<file path="config.mk">
export PLATFORM = asap7
export DESIGN_NAME = mat_mul_engine_flat
export DESIGN_NICKNAME = d
export VERILOG_FILES = /design/src/rtl/mat_mul_engine_if.sv /design/src/rtl/mat_mul_engine.sv /design/src/flat_wrapper.sv
export SDC_FILE = /design/constraint.sdc
export NUM_CORES = 1
export LEC_CHECK = 0
export ABC_AREA = 1
export BUFFER_PORTS_ARGS = -buffer_cell BUFx4_ASAP7_75t_R
export CAP_MARGIN = 20
export CELL_PAD_IN_SITES_DETAIL_PLACEMENT = 0
export CELL_PAD_IN_SITES_GLOBAL_PLACEMENT = 1
export CORE_UTILIZATION = 50
export CORNER = BC
export DETAILED_ROUTE_END_ITERATION = 10
export PLACE_DENSITY_LB_ADDON = 0.1
export SLEW_MARGIN = 0
export SYNTH_ARGS = -nofsm -noshare
export SYNTH_HDL_FRONTEND = slang
export SYNTH_SLANG_ARGS = --single-unit
</file>
<file path="constraint.sdc">
# times in ps, capacitances in fF
create_clock -name vmm_clk -period 587 [get_ports vmm_clk]
set_clock_uncertainty 5 [all_clocks]
set_input_delay 117.4 -clock vmm_clk [delete_from_list [all_inputs] [get_ports vmm_clk]]
set_output_delay 117.4 -clock vmm_clk [all_outputs]
set_load 5 [all_outputs]
</file>
<file path="src/rtl/mat_mul_engine_if.sv">
// Control/load/read bundle for mat_mul_engine; the engine side uses the slave modport.
interface mat_mul_engine_if #(
  parameter int DW = 5,
  parameter int OW = 10
) ();
  logic          start_i;
  logic          busy_o;
  logic          done_o;
  logic [2:0]    state_o;
  logic          ld_en_i;
  logic          ld_sel_i;
  logic [7:0]    ld_row_i;
  logic [7:0]    ld_col_i;
  logic [DW-1:0] ld_data_i;
  logic          rd_en_i;
  logic [7:0]    rd_row_i;
  logic [7:0]    rd_col_i;
  logic          rd_valid_o;
  logic [OW-1:0] rd_data_o;

  modport master (
    output start_i, ld_en_i, ld_sel_i, ld_row_i, ld_col_i, ld_data_i,
           rd_en_i, rd_row_i, rd_col_i,
    input  busy_o, done_o, state_o, rd_valid_o, rd_data_o
  );

  modport slave (
    input  start_i, ld_en_i, ld_sel_i, ld_row_i, ld_col_i, ld_data_i,
           rd_en_i, rd_row_i, rd_col_i,
    output busy_o, done_o, state_o, rd_valid_o, rd_data_o
  );
endinterface

</file>
<file path="src/rtl/mat_mul_engine.sv">
// Serial-MAC unsigned matrix multiply C = A x B with load/start/read handshake.
// Define MAT_MUL_SAT_EN to saturate stored results instead of wrapping them.
module mat_mul_engine #(
  parameter int L    = 5,
  parameter int M    = 5,
  parameter int N    = 5,
  parameter int DW   = 5,
  parameter int OW   = 10,
  parameter int ACCW = 2*DW + $clog2(M+1)
) (
  input  logic             vmm_clk,
  input  logic             rst_,
  mat_mul_engine_if.slave  bus
);

  localparam int LIW = (L > 1) ? $clog2(L) : 1;
  localparam int MIW = (M > 1) ? $clog2(M) : 1;
  localparam int NIW = (N > 1) ? $clog2(N) : 1;
  localparam logic [LIW-1:0] I_LAST = LIW'(L-1);
  localparam logic [MIW-1:0] K_LAST = MIW'(M-1);
  localparam logic [NIW-1:0] J_LAST = NIW'(N-1);

  typedef enum logic [2:0] {
    S_IDLE = 3'd0,
    S_CLR  = 3'd1,
    S_MAC  = 3'd2,
    S_WR   = 3'd3,
    S_DONE = 3'd4
  } state_t;

  state_t          state, state_nxt;
  logic [LIW-1:0]  i;
  logic [NIW-1:0]  j;
  logic [MIW-1:0]  k;
  logic [ACCW-1:0] acc;
  logic            busy, done;
  logic [2*DW-1:0] prod;

  logic [DW-1:0] a_mem [L][M];
  logic [DW-1:0] b_mem [M][N];
  logic [OW-1:0] c_mem [L][N];

  logic          rd_valid;
  logic [OW-1:0] rd_data;

  logic ld_a_ok, ld_b_ok, rd_ok;

  function automatic logic [OW-1:0] fit(input logic [ACCW-1:0] v);
`ifdef MAT_MUL_SAT_EN
    if (v > ACCW'((2**OW) - 1)) return '1;
    else                        return v[OW-1:0];
`else
    return v[OW-1:0];
`endif
  endfunction

  always_ff @(posedge vmm_clk or negedge rst_) begin
    if (!rst_) state <= S_IDLE;
    else       state <= state_nxt;
  end

  always_comb begin
    state_nxt = state;
    busy      = 1'b0;
    done      = 1'b0;
    unique case (state)
      S_IDLE: if (bus.start_i) state_nxt = S_CLR;
      S_CLR: begin
        busy      = 1'b1;
        state_nxt = S_MAC;
      end
      S_MAC: begin
        busy = 1'b1;
        if (k == K_LAST) state_nxt = S_WR;
      end
      S_WR: begin
        busy = 1'b1;
        if (j == J_LAST && i == I_LAST) state_nxt = S_DONE;
        else                            state_nxt = S_CLR;
      end
      S_DONE: begin
        done      = 1'b1;
        state_nxt = bus.start_i ? S_CLR : S_IDLE;
      end
      default: state_nxt = S_IDLE;
    endcase
  end

  assign prod = (2*DW)'(a_mem[i][k]) * (2*DW)'(b_mem[k][j]);

  // Index walk: j runs fastest across a C row, then i advances.
  always_ff @(posedge vmm_clk or negedge rst_) begin
    if (!rst_) begin
      i   <= '0;
      j   <= '0;
      k   <= '0;
      acc <= '0;
    end else begin
      unique case (state)
        S_IDLE, S_DONE: begin
          if (bus.start_i) begin
            i <= '0;
            j <= '0;
          end
        end
        S_CLR: begin
          acc <= '0;
          k   <= '0;
        end
        S_MAC: begin
          acc <= acc + ACCW'(prod);
          k   <= k + 1'b1;
        end
        S_WR: begin
          if (j != J_LAST) begin
            j <= j + 1'b1;
          end else if (i != I_LAST) begin
            j <= '0;
            i <= i + 1'b1;
          end
        end
        default: ;
      endcase
    end
  end

  assign ld_a_ok = bus.ld_en_i && !busy && !bus.ld_sel_i &&
                   (32'(bus.ld_row_i) < L) && (32'(bus.ld_col_i) < M);
  assign ld_b_ok = bus.ld_en_i && !busy && bus.ld_sel_i &&
                   (32'(bus.ld_row_i) < M) && (32'(bus.ld_col_i) < N);

  // Operand and result storage carries no reset so C survives an aborted run.
  always_ff @(posedge vmm_clk) begin
    if (ld_a_ok) a_mem[bus.ld_row_i[LIW-1:0]][bus.ld_col_i[MIW-1:0]] <= bus.ld_data_i;
    if (ld_b_ok) b_mem[bus.ld_row_i[MIW-1:0]][bus.ld_col_i[NIW-1:0]] <= bus.ld_data_i;
    if (state == S_WR) c_mem[i][j] <= fit(acc);
  end

  assign rd_ok = (32'(bus.rd_row_i) < L) && (32'(bus.rd_col_i) < N);

  always_ff @(posedge vmm_clk or negedge rst_) begin
    if (!rst_) begin
      rd_valid <= 1'b0;
      rd_data  <= '0;
    end else begin
      rd_valid <= bus.rd_en_i;
      if (bus.rd_en_i) begin
        if (rd_ok) rd_data <= c_mem[bus.rd_row_i[LIW-1:0]][bus.rd_col_i[NIW-1:0]];
        else       rd_data <= '0;
      end
    end
  end

  assign bus.busy_o     = busy;
  assign bus.done_o     = done;
  assign bus.state_o    = state;
  assign bus.rd_valid_o = rd_valid;
  assign bus.rd_data_o  = rd_data;

endmodule

</file>
<file path="src/flat_wrapper.sv">
// flat-port wrapper written by rule: the top's interface ports become plain ports
module mat_mul_engine_flat 
#(
  parameter int L    = 5,
  parameter int M    = 5,
  parameter int N    = 5,
  parameter int DW   = 5,
  parameter int OW   = 10,
  parameter int ACCW = 2*DW + $clog2(M+1)
)
  (vmm_clk, rst_, bus_start_i, bus_ld_en_i, bus_ld_sel_i, bus_ld_row_i, bus_ld_col_i, bus_ld_data_i, bus_rd_en_i, bus_rd_row_i, bus_rd_col_i, bus_busy_o, bus_done_o, bus_state_o, bus_rd_valid_o, bus_rd_data_o);
  mat_mul_engine_if #(.DW(DW), .OW(OW)) bus_i ();
  input  logic vmm_clk;
  input  logic rst_;
  input wire logic [$bits(bus_i.start_i)-1:0] bus_start_i;
  input wire logic [$bits(bus_i.ld_en_i)-1:0] bus_ld_en_i;
  input wire logic [$bits(bus_i.ld_sel_i)-1:0] bus_ld_sel_i;
  input wire logic [$bits(bus_i.ld_row_i)-1:0] bus_ld_row_i;
  input wire logic [$bits(bus_i.ld_col_i)-1:0] bus_ld_col_i;
  input wire logic [$bits(bus_i.ld_data_i)-1:0] bus_ld_data_i;
  input wire logic [$bits(bus_i.rd_en_i)-1:0] bus_rd_en_i;
  input wire logic [$bits(bus_i.rd_row_i)-1:0] bus_rd_row_i;
  input wire logic [$bits(bus_i.rd_col_i)-1:0] bus_rd_col_i;
  output wire logic [$bits(bus_i.busy_o)-1:0] bus_busy_o;
  output wire logic [$bits(bus_i.done_o)-1:0] bus_done_o;
  output wire logic [$bits(bus_i.state_o)-1:0] bus_state_o;
  output wire logic [$bits(bus_i.rd_valid_o)-1:0] bus_rd_valid_o;
  output wire logic [$bits(bus_i.rd_data_o)-1:0] bus_rd_data_o;
  assign bus_i.start_i = bus_start_i;
  assign bus_i.ld_en_i = bus_ld_en_i;
  assign bus_i.ld_sel_i = bus_ld_sel_i;
  assign bus_i.ld_row_i = bus_ld_row_i;
  assign bus_i.ld_col_i = bus_ld_col_i;
  assign bus_i.ld_data_i = bus_ld_data_i;
  assign bus_i.rd_en_i = bus_rd_en_i;
  assign bus_i.rd_row_i = bus_rd_row_i;
  assign bus_i.rd_col_i = bus_rd_col_i;
  assign bus_busy_o = bus_i.busy_o;
  assign bus_done_o = bus_i.done_o;
  assign bus_state_o = bus_i.state_o;
  assign bus_rd_valid_o = bus_i.rd_valid_o;
  assign bus_rd_data_o = bus_i.rd_data_o;
  mat_mul_engine #(.L(L), .M(M), .N(N), .DW(DW), .OW(OW), .ACCW(ACCW)) u_core (.vmm_clk(vmm_clk), .rst_(rst_), .bus(bus_i));
endmodule
</file>
== After elaboration in Yosys (flattened, before gate mapping) ==
Memories as Yosys holds them, arrays and structs flattened.
Index checks and enable logic that the tools add are counted.

* Add/subtract/negate cells: 4
* Reduce and logical (&&, ||, !) cells: 21
* Mux-type cells: 36
* Equality and inequality tests: 15
* Magnitude comparators: 10
* Multiply operators: 1
* Bitwise operators: 4

{| class="wikitable"
|+ Operator list
! cell !! count
|-
| 25-bit two-way mux || 2
|-
| 50-bit two-way mux || 1
|-
| 10-bit two-way mux || 4
|-
| 8-bit by 3-bit < comparator with 1-bit output, second input constant || 4
|-
| 10-bit binary-select mux with 3-bit select || 1
|-
| 5-bit binary-select mux with 3-bit select || 2
|-
| 10-bit demux with 3-bit select || 1
|-
| 13-bit case mux with 2 select lines || 1
|-
| 5-bit two-way mux || 5
|-
| 3-bit two-way mux || 8
|-
| 3-bit case mux with 2 select lines || 3
|-
| 4-bit >= comparator, second input constant || 4
|-
| 3-bit NOT with 4-bit output || 4
|-
| 5-bit demux with 3-bit select || 1
|-
| 3-bit case mux with 5 select lines || 1
|-
| 13-bit by 10-bit adder with 13-bit output || 1
|-
| 3-bit == test, second input constant || 4
|-
| 1-bit logical AND || 11
|-
| 5-bit by 5-bit multiplier with 10-bit output || 1
|-
| 3-bit by 1-bit adder with 3-bit output, second input constant || 3
|-
| 4-bit by 1-bit < comparator with 1-bit output, second input constant || 2
|-
| 3-bit by 2-bit == test with 1-bit output, second input constant || 2
|-
| 1-bit two-way mux || 6
|-
| 2-bit inequality test, second input constant || 3
|-
| other kinds (12) || 16
|}

* Logic and storage cells: 101
* Register bits: 36
* Bits in writable memories: 500
* Bits of input ports: 43
* Memories kept: 3
* Output and inout port bits: 16

{| class="wikitable"
|+ Memories
! name !! words !! bits a word !! read ports !! clocked after memory_dff !! wr ports !! line !! source
|-
| u_core.c_mem || 5 || 50 || 1 || 0 || 1 || mat_mul_engine.sv:41 || <nowiki>logic [OW-1:0] c_mem [L][N];</nowiki>
|-
| u_core.a_mem || 5 || 25 || 1 || 0 || 1 || mat_mul_engine.sv:39 || <nowiki>logic [DW-1:0] a_mem [L][M];</nowiki>
|-
| u_core.b_mem || 5 || 25 || 1 || 0 || 1 || mat_mul_engine.sv:40 || <nowiki>logic [DW-1:0] b_mem [M][N];</nowiki>
|}

== Logic depth before layout (Yosys ltp) ==
Gate-level depths: netlist of the first run.

* Word-level depth: 10
* Gate-level depth with buffers: 27
* Depth with buffers taken out: 25

== Worst setup path before layout of the first run ==
OpenSTA, ideal clock, no wires.

* Path kind: register to register
* From: register u_core.i[1]
* To: register u_core.acc[9]
* Path buffers: 2
* Slack: 52.4 ps
* Clock period less this slack: 534.6 ps
* Cell stages (with the launch flop): 24
* Arrival: 514.5 ps
* Cells stage by stage: DFFASRHQNx1 > BUFx3 > NOR2x1 > BUFx3 > AO22x1 > AO221x1 > AOI22x1 > NAND3x1 > AO21x1 > NAND2x1 > FAx1 > XOR2x1 > FAx1 > NOR2x1 > FAx1 > INVx1 > NAND3x1 > OA211x2 > AO21x1 > NOR2x1 > NOR2x1 > AO31x2 > AOI21x1 > OAI21x1

* Cells in the longest elaborated chain, start to end: 7

{| class="wikitable"
|+ RTL lines
! item !! line !! source
|-
| from (decl) || mat_mul_engine.sv:32 || <nowiki>logic [LIW-1:0] i;</nowiki>
|-
| from (signal assigned) || mat_mul_engine.sv:119 || <nowiki>i <= i + 1'b1;</nowiki>
|-
| memory read 5 x 25 bit || -- ||
|-
| 5-bit binary-select mux with 3-bit select || mat_mul_engine.sv:89 || <nowiki>assign prod = (2*DW)'(a_mem[i][k]) * (2*DW)'(b_mem[k][j]);</nowiki>
|-
| 5-bit two-way mux (implied by the code) (2 in series) || mat_mul_engine.sv:89 ||
|-
| 5-bit by 5-bit multiplier with 10-bit output || mat_mul_engine.sv:89 ||
|-
| 13-bit by 10-bit adder with 13-bit output || mat_mul_engine.sv:111 || <nowiki>acc <= acc + ACCW'(prod);</nowiki>
|-
| 13-bit case mux with 2 select lines || mat_mul_engine.sv:99 || <nowiki>unique case (state)</nowiki>
|-
| to (signal assigned) || mat_mul_engine.sv:111 ||
|-
| to (decl) || mat_mul_engine.sv:35 || <nowiki>logic [ACCW-1:0] acc;</nowiki>
|}

No other way between the ends. The select of a mux whose other input is x is not followed.
A chain may end at the register's enable or synchronous reset.

== Worst setup path in the final report of the first run ==
* From: register u_core.i[0]
* To: register u_core.acc[9]

Same word-level chain as after synthesis.

==> results of run 1 <==
## layout by cell type, fill, tap and decap left out, types with 7 or more instances in the layout
cell type,count
AND2x2,39
AND3x1,46
AO21x1,542
AO221x1,23
AO22x1,41
AO32x1,27
AOI21x1,10
AOI221x1,12
AOI22x1,7
BUFx16f,28
BUFx3,45
BUFx4,58
BUFx6f,7
DFFASRHQNx1,33
DFFHQNx1,500
FAx1,13
INVx1,349
INVx2,10
INVx3,10
NAND2x1,328
NOR2x1,390
NOR2x2,9
OA211x2,17
OA21x2,255
OAI21x1,159
OAI22x1,11
TIEHIx1,33
XOR2x2,10
## state kept, by name, indices dropped and copies added, names as in the netlist
register	count
u_core.c_mem	250
u_core.bus.state_o	3
u_core.b_mem	125
u_core.acc	10
u_core.bus.rd_valid_o	1
u_core.k	3
u_core.bus.rd_data_o	10
u_core.a_mem	125
u_core.j	3
u_core.i	3
## worst max-delay path: cells and delay by family (launching register included)
family / cells / cell delay [ps]
AOI/OAI and AO/OA: 8 / 112
xor gates and xnor gates: 2 / 49
adders and majority gates: 3 / 112
buffers and inverters: 5 / 86
DFF: 1 / 61
and+or+nand+nor: 8 / 117
## per-stage QoR
stage	power [mW]	setup slack [ps]	hold WS, ps	instance area, um2
2_1_floorplan	2.672	52.43	32.94	386.6
3_3_place_gp	2.784	8.075	34.49	387.5
3_5_place_dp	2.795	8.809	34.13	388.1
4_1_cts	3.889	4.186	34.67	401.9
5_1_grt	3.989	1.094	35.19	403.2
6_report	3.895	15.69	34.85	403.2
## metal layers
layer,up-vias,share of wire [%],global-route usage (%)
M7,-,0,0
M3,1149,50,24.61
M1,9967,-,-
M6,0,0,0
M5,0,1.3,1.303
M2,14690,42,28.83
M4,92,6.6,1.204
## repair_timing
| action | 4_1_cts | 5_1_grt |
|---|---|---|
| pin swaps | 0 | 3 |
| setup endpoints to repair | 1 | 1 |
| setup buffers | 1 | 10 |
| gates resized for setup | 0 | 4 |
| cloned | 0 | 1 |
## layout make-up
class / count / area (um2) / share of cell area (%)
clock buffers: 38 / 11.98 / 2.972
inverters: 363 / 16.17 / 4.010
flip-flops and latches: 533 / 158.3 / 39.26
repair buffers: 113 / 11.63 / 2.885
well taps: 256 / 7.465 / 1.851
tie cells: 33 / 1.443 / 0.3580
clock inverters: 14 / 1.706 / 0.4230
multi-input cells: 1982 / 194.5 / 48.24
## worst min-delay path by stage
| stage | endpoint | cells past startpoint |
|---|---|---|
| 2_1_floorplan | u_core.bus.rd_data_o[0]$_DFFE_PN0P_ | 1 |
| 3_3_place_gp | u_core.bus.rd_data_o[2]$_DFFE_PN0P_ | 1 |
| 3_5_place_dp | u_core.bus.rd_data_o[3]$_DFFE_PN0P_ | 1 |
| 4_1_cts | u_core.bus.rd_data_o[7]$_DFFE_PN0P_ | 1 |
| 5_1_grt | u_core.bus.rd_data_o[7]$_DFFE_PN0P_ | 1 |
| 6_report | u_core.bus.rd_data_o[7]$_DFFE_PN0P_ | 1 |
## power by group through the flow
stage	clock network, mW	logic, mW	registers, mW
3_5_place_dp	0	1.10	1.70
6_report	1.13	1.12	1.64
2_1_floorplan	0	1.01	1.66
5_1_grt	1.17	1.17	1.65
4_1_cts	1.14	1.10	1.65
3_3_place_gp	0	1.09	1.70
## kinds of logic (layout without fill, tap and decap cells)
| kind of cell | Yosys count | after routing |
|---|---|---|
| other | 1 | 33 |
| flip-flops | 533 | 533 |
| buffers and inverters | 571 | 528 |
| adder cells (fa/ha/maj) | 15 | 15 |
| AND/OR/NAND/NOR | 836 | 837 |
| XOR/XNOR | 19 | 19 |
| AO/OA/AOI/OAI | 1111 | 1111 |
==> summary.md, run 1 <==
| Metric | Value |
|---|---|
| Row Count | around 100 |
| Setup TNS | 0 ps |
| Global-route wire length before repair | 13010 um |
| Endpoint type of the worst setup path | flip-flop |
| Worst Hold Class | reg -> reg |
| PortBufs | between 50 and 60 |
| CP Launch Type | flip-flop |
| Hold_sp | u_core.bus.rd_data_o[7]$_DFFE_PN0P_ |
| Clock network power share | between 20 and 30% |
| Synth top cells by count | 542 x AO21x1, 500 x DFFHQNx1, 392 x NOR2x1 |
| CP startpoint | u_core.i[0]$_DFFE_PN0P_ |
| Syn Area/Cell | roughly 0.12 um2 |
| Main combinational cell family by area after synthesis | compound AO/OA/AOI/OAI gates |
| Clock latency on the worst-skew pair | about 80 ps |
| Die height | slightly below 30 um |
| Max_cap viols | 0 |
| Clock Sinks | roughly 530 |
| Slowest stage cell, crit path | DFFASRHQNx1 |
| Fraction of registers with async set/reset | roughly 6.2% |
| Area delta synth->final | 4.690% |
| Unrepaired setup endpoints after global routing | false |
| Via count | ~26000 |
| Hpwl dp | ~6100 um |
| Drt via density | around 8 |
| Sw frac | 32.53% |
| Wl on M2 | 3664 um |
| End of the critical path | u_core.acc[9]$_DFFE_PN0P_ |
| Finished Layout Cells | 3332 |
| Antenna-violating nets left | 0 |
| Inserted Clock Buffers | 29 |
| Most used cell, CP | OAI21x1 |
| Sequential area share after synthesis | about two fifths |
| P_leak | between 200 and 300 nW |
| Final nets | ~3100 |
| Cell count after synthesis | between 3000 and 4000 |
| Mapped cell area | 385.2 um2 |
| Clock-pin slew on the worst setup and hold paths | between 20 and 25 ps |
| Vias in the first global route | approximately 22000 |
| Final Util | a little over half |
| Largest net degree at the start of global routing | between 50 and 60 |
| Final Hold Viols | 0 |
| Area leader, netlist | DFFHQNx1 |
| Iteration-0 DRC Markers | slightly below 600 |
| Post-Place Cells | 3268 |
| Highest clock rate | 1.750 GHz |
| Chip Width | around 30 um |
| Number of iterations in the first detailed-routing pass | 4 |
| M4 WL | approximately 600 um |
| Share of the synthesized area in the top cell type | between 30% and 40% |
| GRT Total Usage | between 10% and 20% |
| Ys Warns | 1 |
| Share of post-route cells with drive strength above 1 | between 10% and 20% |
| Critical R2R Capture | u_core.acc[9]$_DFFE_PN0P_ |
| Adder-cell share of the synthesized area | less than 1% |
| Reg power frac | between 40% and 50% |
| VDD IR max | around 4.1 mV |
| Post-synthesis compound-gate area fraction | a little under 30% |
| Fillers | 4001 |
| Slew margin rel. | roughly a quarter |
| Int Pwr | between 2 and 3 mW |
| Top Ports | 59 |
| Crit path DAT | 625 ps |
| Synth top area cells | DFFHQNx1 38%, AO21x1 12%, NOR2x1 8.9%, NAND2x1 7.4%, OA21x2 6.8% |
| Core ar. | approximately 760 um2 |
| Predominant post-synthesis flop cell | DFFHQNx1 |
| DR WL M3 | 4439 um |
| PD cells | roughly 9700 mW/mm2 |
| Maximum clock path buffer count | 3 |
| Crit-path max FO | 14 |
| Clk root buf | BUFx8 |
| Final routed DRC violation total | 0 |
| Distinct cells, synth | 47 |
| CP max stage delay | slightly above 60 ps |
| Post-route minimum period | between 500 and 600 ps |
| Die ar. | roughly 900 um2 |
| Status | complete, no violations |
| FF-to-FF Start | u_core.i[0]$_DFFE_PN0P_ |
| Worst endpoint required time | about 640 ps |
| Hold buffer count at CTS | 0 |
| Combinational fraction of design power | between 20 and 30% |
| Yosys reg bits | approximately 530 |
| Ant. Diodes | 0 |
| Initial Utilization | between 50% and 60% |
| Xor and xnor area share after synthesis | 0.8063% |
| Crit Path Class | reg -> reg |
| Final Setup Violations | 0 |
| Max-slew violations | 0 |
| WL final | 8807 um |
| H-tree levels | 1 |
| Gr ovfl total | 0 |
| Psw | around 1.3 mW |
| Avg WL per Cell | between 2 and 3 um |
| Gpl congestion | 0.5919 |
| Fin crit share | between 90% and 100% |
| CTS tree | done |
| Simple-gate portion of the synthesized area | ~20% |
| Count leader, synth | AO21x1 |
| R2r setup slk | about 16 ps |
| Worst-Margin Slew | approximately 240 ps |
| Worst R2R Path Depth | 26 |
(Power assumes the default switching activity.)
==> run 2: changes to the inputs <==
--- a/config.mk
+++ b/config.mk
@@ -13,6 +13,7 @@
 export CORE_UTILIZATION = 50
 export CORNER = BC
 export DETAILED_ROUTE_END_ITERATION = 10
+export GPL_TIMING_DRIVEN = 0
 export PLACE_DENSITY_LB_ADDON = 0.1
 export SLEW_MARGIN = 0
 export SYNTH_ARGS = -nofsm -noshare
==> run 2 against run 1 <==
  * Sequential share of layout area is 1.1 points lower
  * Combinational power rose by 13%
  * Critical path depth is 3 lower
  * Setup slack gained 4.7 ps
  * Die area is the same
  * Total power is 1.8% higher
  * Worst hold slack worse by 0.084 ps
  * Non-clock buffer count is 176 higher
  * Global-route usage rose by 1.9 points
  * Cell count rose by 5.3%
  * Largest power group unchanged
==> summary.md, run 2 (synthesis results as in run 1) <==
| Metric | Value |
|---|---|
| Crit path DAT | 623 ps (was 625 ps) |
| Highest clock rate | 1.765 GHz (was 1.750 GHz) |
| Chip Width | 29.76 um (unchanged) |
| CP Launch Type | flip-flop (unchanged) |
| Clock Sinks | 533 (unchanged) |
| Design Power | 3.966 mW (was 3.895 mW) |
| Iteration-0 DRC Markers | 502 (was 588) |
| Hpwl dp | 7450 um (was 6077 um) |
| Final nets | 3286 (was 3111) |
| Drt via density | 7.827 (was 7.771) |
| Gr ovfl total | 0 (unchanged) |
| Most frequent cells in the layout | 541 x AO21x1, 500 x DFFHQNx1, 389 x NOR2x1, 354 x INVx1, 325 x NAND2x1 (was 542 x AO21x1, 500 x DFFHQNx1, 390 x NOR2x1, 349 x INVx1, 328 x NAND2x1) |
| Worst endpoint required time | 643 ps (was 641 ps) |
| Highest Signal Layer | M5 (unchanged) |
| Unrepaired setup endpoints after global routing | false (unchanged) |
| Top Ports | 59 (unchanged) |
| Crit-path max FO | 10 (was 14) |
| Number of iterations in the first detailed-routing pass | 4 (unchanged) |
| Row Count | 102 (unchanged) |
| Final Hold Viols | 0 (unchanged) |
| Global-route wire length before repair | 14610 um (was 13010 um) |
| DR WL M3 | 5361 um (was 4439 um) |
| H-tree levels | 1 (unchanged) |
| Via count | 27450 (was 25890) |
| Top reg by flops | u_core.c_mem (unchanged) |
| Initial Utilization | 50.49% (unchanged) |
| Share of post-route cells with drive strength above 1 | 21.87% (was 17.39%) |
| Status | complete, no violations (unchanged) |
| Largest net degree at the start of global routing | 34 (was 57) |
| Die ar. | 885.4 um2 (unchanged) |
| Wl on M2 | 3836 um (was 3664 um) |
| Fin crit share | 96.52% (was 97.33%) |
| Worst Hold Class | reg -> reg (unchanged) |
| Crit Path Class | reg -> reg (unchanged) |
| Number of flip-flops in the largest register | 250 (unchanged) |
| PortBufs | 53 (was 58) |
| Ant. Diodes | 0 (unchanged) |
| CTS tree | done (unchanged) |
| Clk root buf | BUFx8 (unchanged) |
| Post-route minimum period | 566.6 ps (was 571.3 ps) |
| Clock latency on the worst-skew pair | 84 ps (was 80 ps) |
| Antenna-violating nets left | 0 (unchanged) |
| Final Setup Violations | 0 (unchanged) |
| Maximum clock path buffer count | 3 (unchanged) |
| GRT Total Usage | 13.44% (was 11.57%) |
| Max_cap viols | 0 (unchanged) |
| Clock-pin slew on the worst setup and hold paths | 15 ps (was 23 ps) |
| WL final | 10200 um (was 8807 um) |
| Commonest non-fill, non-tap cell in the layout | AO21x1 (unchanged) |
| M4 WL | 815 um (was 585 um) |
| Gpl congestion | 0.6226 (was 0.5919) |
| Slew margin rel. | 68.15% (was 24.79%) |
| Avg WL per Cell | 2.907 um (was 2.643 um) |
| Core ar. | 762.9 um2 (unchanged) |
| PD cells | 9552 mW/mm2 (was 9659 mW/mm2) |
| Inserted Clock Buffers | 29 (unchanged) |
| Area delta synth->final | 7.802% (was 4.690%) |
| Hold buffer count at CTS | 0 (unchanged) |
| Post-Place Cells | 3427 (was 3268) |
| P_leak | 270.9 nW (was 259.0 nW) |
| Max-slew violations | 0 (unchanged) |
| Endpoint type of the worst setup path | flip-flop (unchanged) |
| Die height | 29.76 um (unchanged) |
| Finished Layout Cells | 3507 (was 3332) |
| Final routed DRC violation total | 0 (unchanged) |
| Worst-Margin Slew | 101.9 ps (was 240.7 ps) |
| Vias in the first global route | 23940 (was 22350) |
| VDD IR max | 4.037 mV (was 4.104 mV) |
## run 2: cell types whose count changed in the layout (fill, tap and decap cells not counted), moves of 5 or more
cell / previous run / this run
BUFx2: 0 / 185
BUFx4f: 1 / 11
BUFx3: 45 / 36
INVx3: 10 / 3
BUFx4: 58 / 53
INVx1: 349 / 354
## run 2: area by class of cell
class	count	area, um2
multi-input cells	1981	194.7
tie cells	33	1.443
clock buffers	46	11.84
repair buffers	82	7.990
clock inverters	6	0.5686
fillers	4163	347.7
well taps	256	7.465
flip-flops and latches	533	158.3
plain buffers	207	16.83
inverters	363	16.08
## run 2: power by group
part	switching (mW)	internal, mW	leakage [nW]
registers	0.0835	1.54	77.3
clock network	0.506	0.573	12.1
logic	0.725	0.541	181
total	1.31	2.65	271
## run 2: per-layer routing
| metal | vias up | track usage (%) |
|---|---|---|
| M7 | - | 0 |
| M6 | 0 | 0 |
| M5 | 0 | 1.902 |
| M4 | 131 | 2.033 |
| M3 | 1490 | 30.22 |
| M2 | 15510 | 30.59 |
| M1 | 10320 | - |
## run 2: per-stage QoR
| step | hold WS, ps | utilization (%) | TNS [ps] | instance area (um2) | setup slack (ps) |
|---|---|---|---|---|---|
| detailed placement | 34.24 | 52.36 | -17.95 | 399.4 | -17.95 |
| finish | 34.77 | 54.43 | 0 | 415.2 | 20.43 |
| global placement | 34.49 | 52.36 | -18.77 | 399.4 | -18.32 |
| floorplan | 32.94 | - | 0 | 386.6 | 52.43 |
| global route | 32.43 | 54.43 | 0 | 415.2 | 1.230 |
| CTS | 33.15 | 54.05 | 0 | 412.4 | 1.548 |
## run 2: repair_timing
item	in CTS	in global routing
cloned	0	1
pin swaps	5	16
setup endpoints to repair	2	1
setup buffers	4	24
resized for setup	4	20
## run 2: critical path: stages (launching register included)
cell	delay (ps)
DFFASRHQNx1	59
BUFx4f	29
NOR2x2	19
BUFx3	24
AO22x1	23
AOI221x1	13
AO21x1	24
NAND2x2	17
AND2x2	18
XOR2x2	25
XNOR2x2	26
FAx1	42
FAx1	48
INVx1	19
FAx1	16
INVx1	15
NAND3x1	10
OA211x2	27
AO21x1	21
NOR2x1	12
NOR2x1	15
OAI21x1	13
OAI21x1	9
OAI21x1	10
## run 2: worst paths after layout
path,startpoint,endpoint,slack (ps),cells past startpoint
setup reg to reg,u_core.i[1]$_DFFE_PN0P_,u_core.acc[9]$_DFFE_PN0P_,20,23
hold / removal,u_core.bus.rd_data_o[7]$_DFFE_PN0P_,u_core.bus.rd_data_o[7]$_DFFE_PN0P_,35,1
max in group asynchronous,rst_,u_core.i[2]$_DFFE_PN0P_,501,1
setup / recovery,u_core.i[1]$_DFFE_PN0P_,u_core.acc[9]$_DFFE_PN0P_,20,23
min in group asynchronous,rst_,u_core.bus.rd_data_o[4]$_DFFE_PN0P_,38,1
hold reg to reg,u_core.bus.rd_data_o[7]$_DFFE_PN0P_,u_core.bus.rd_data_o[7]$_DFFE_PN0P_,35,1
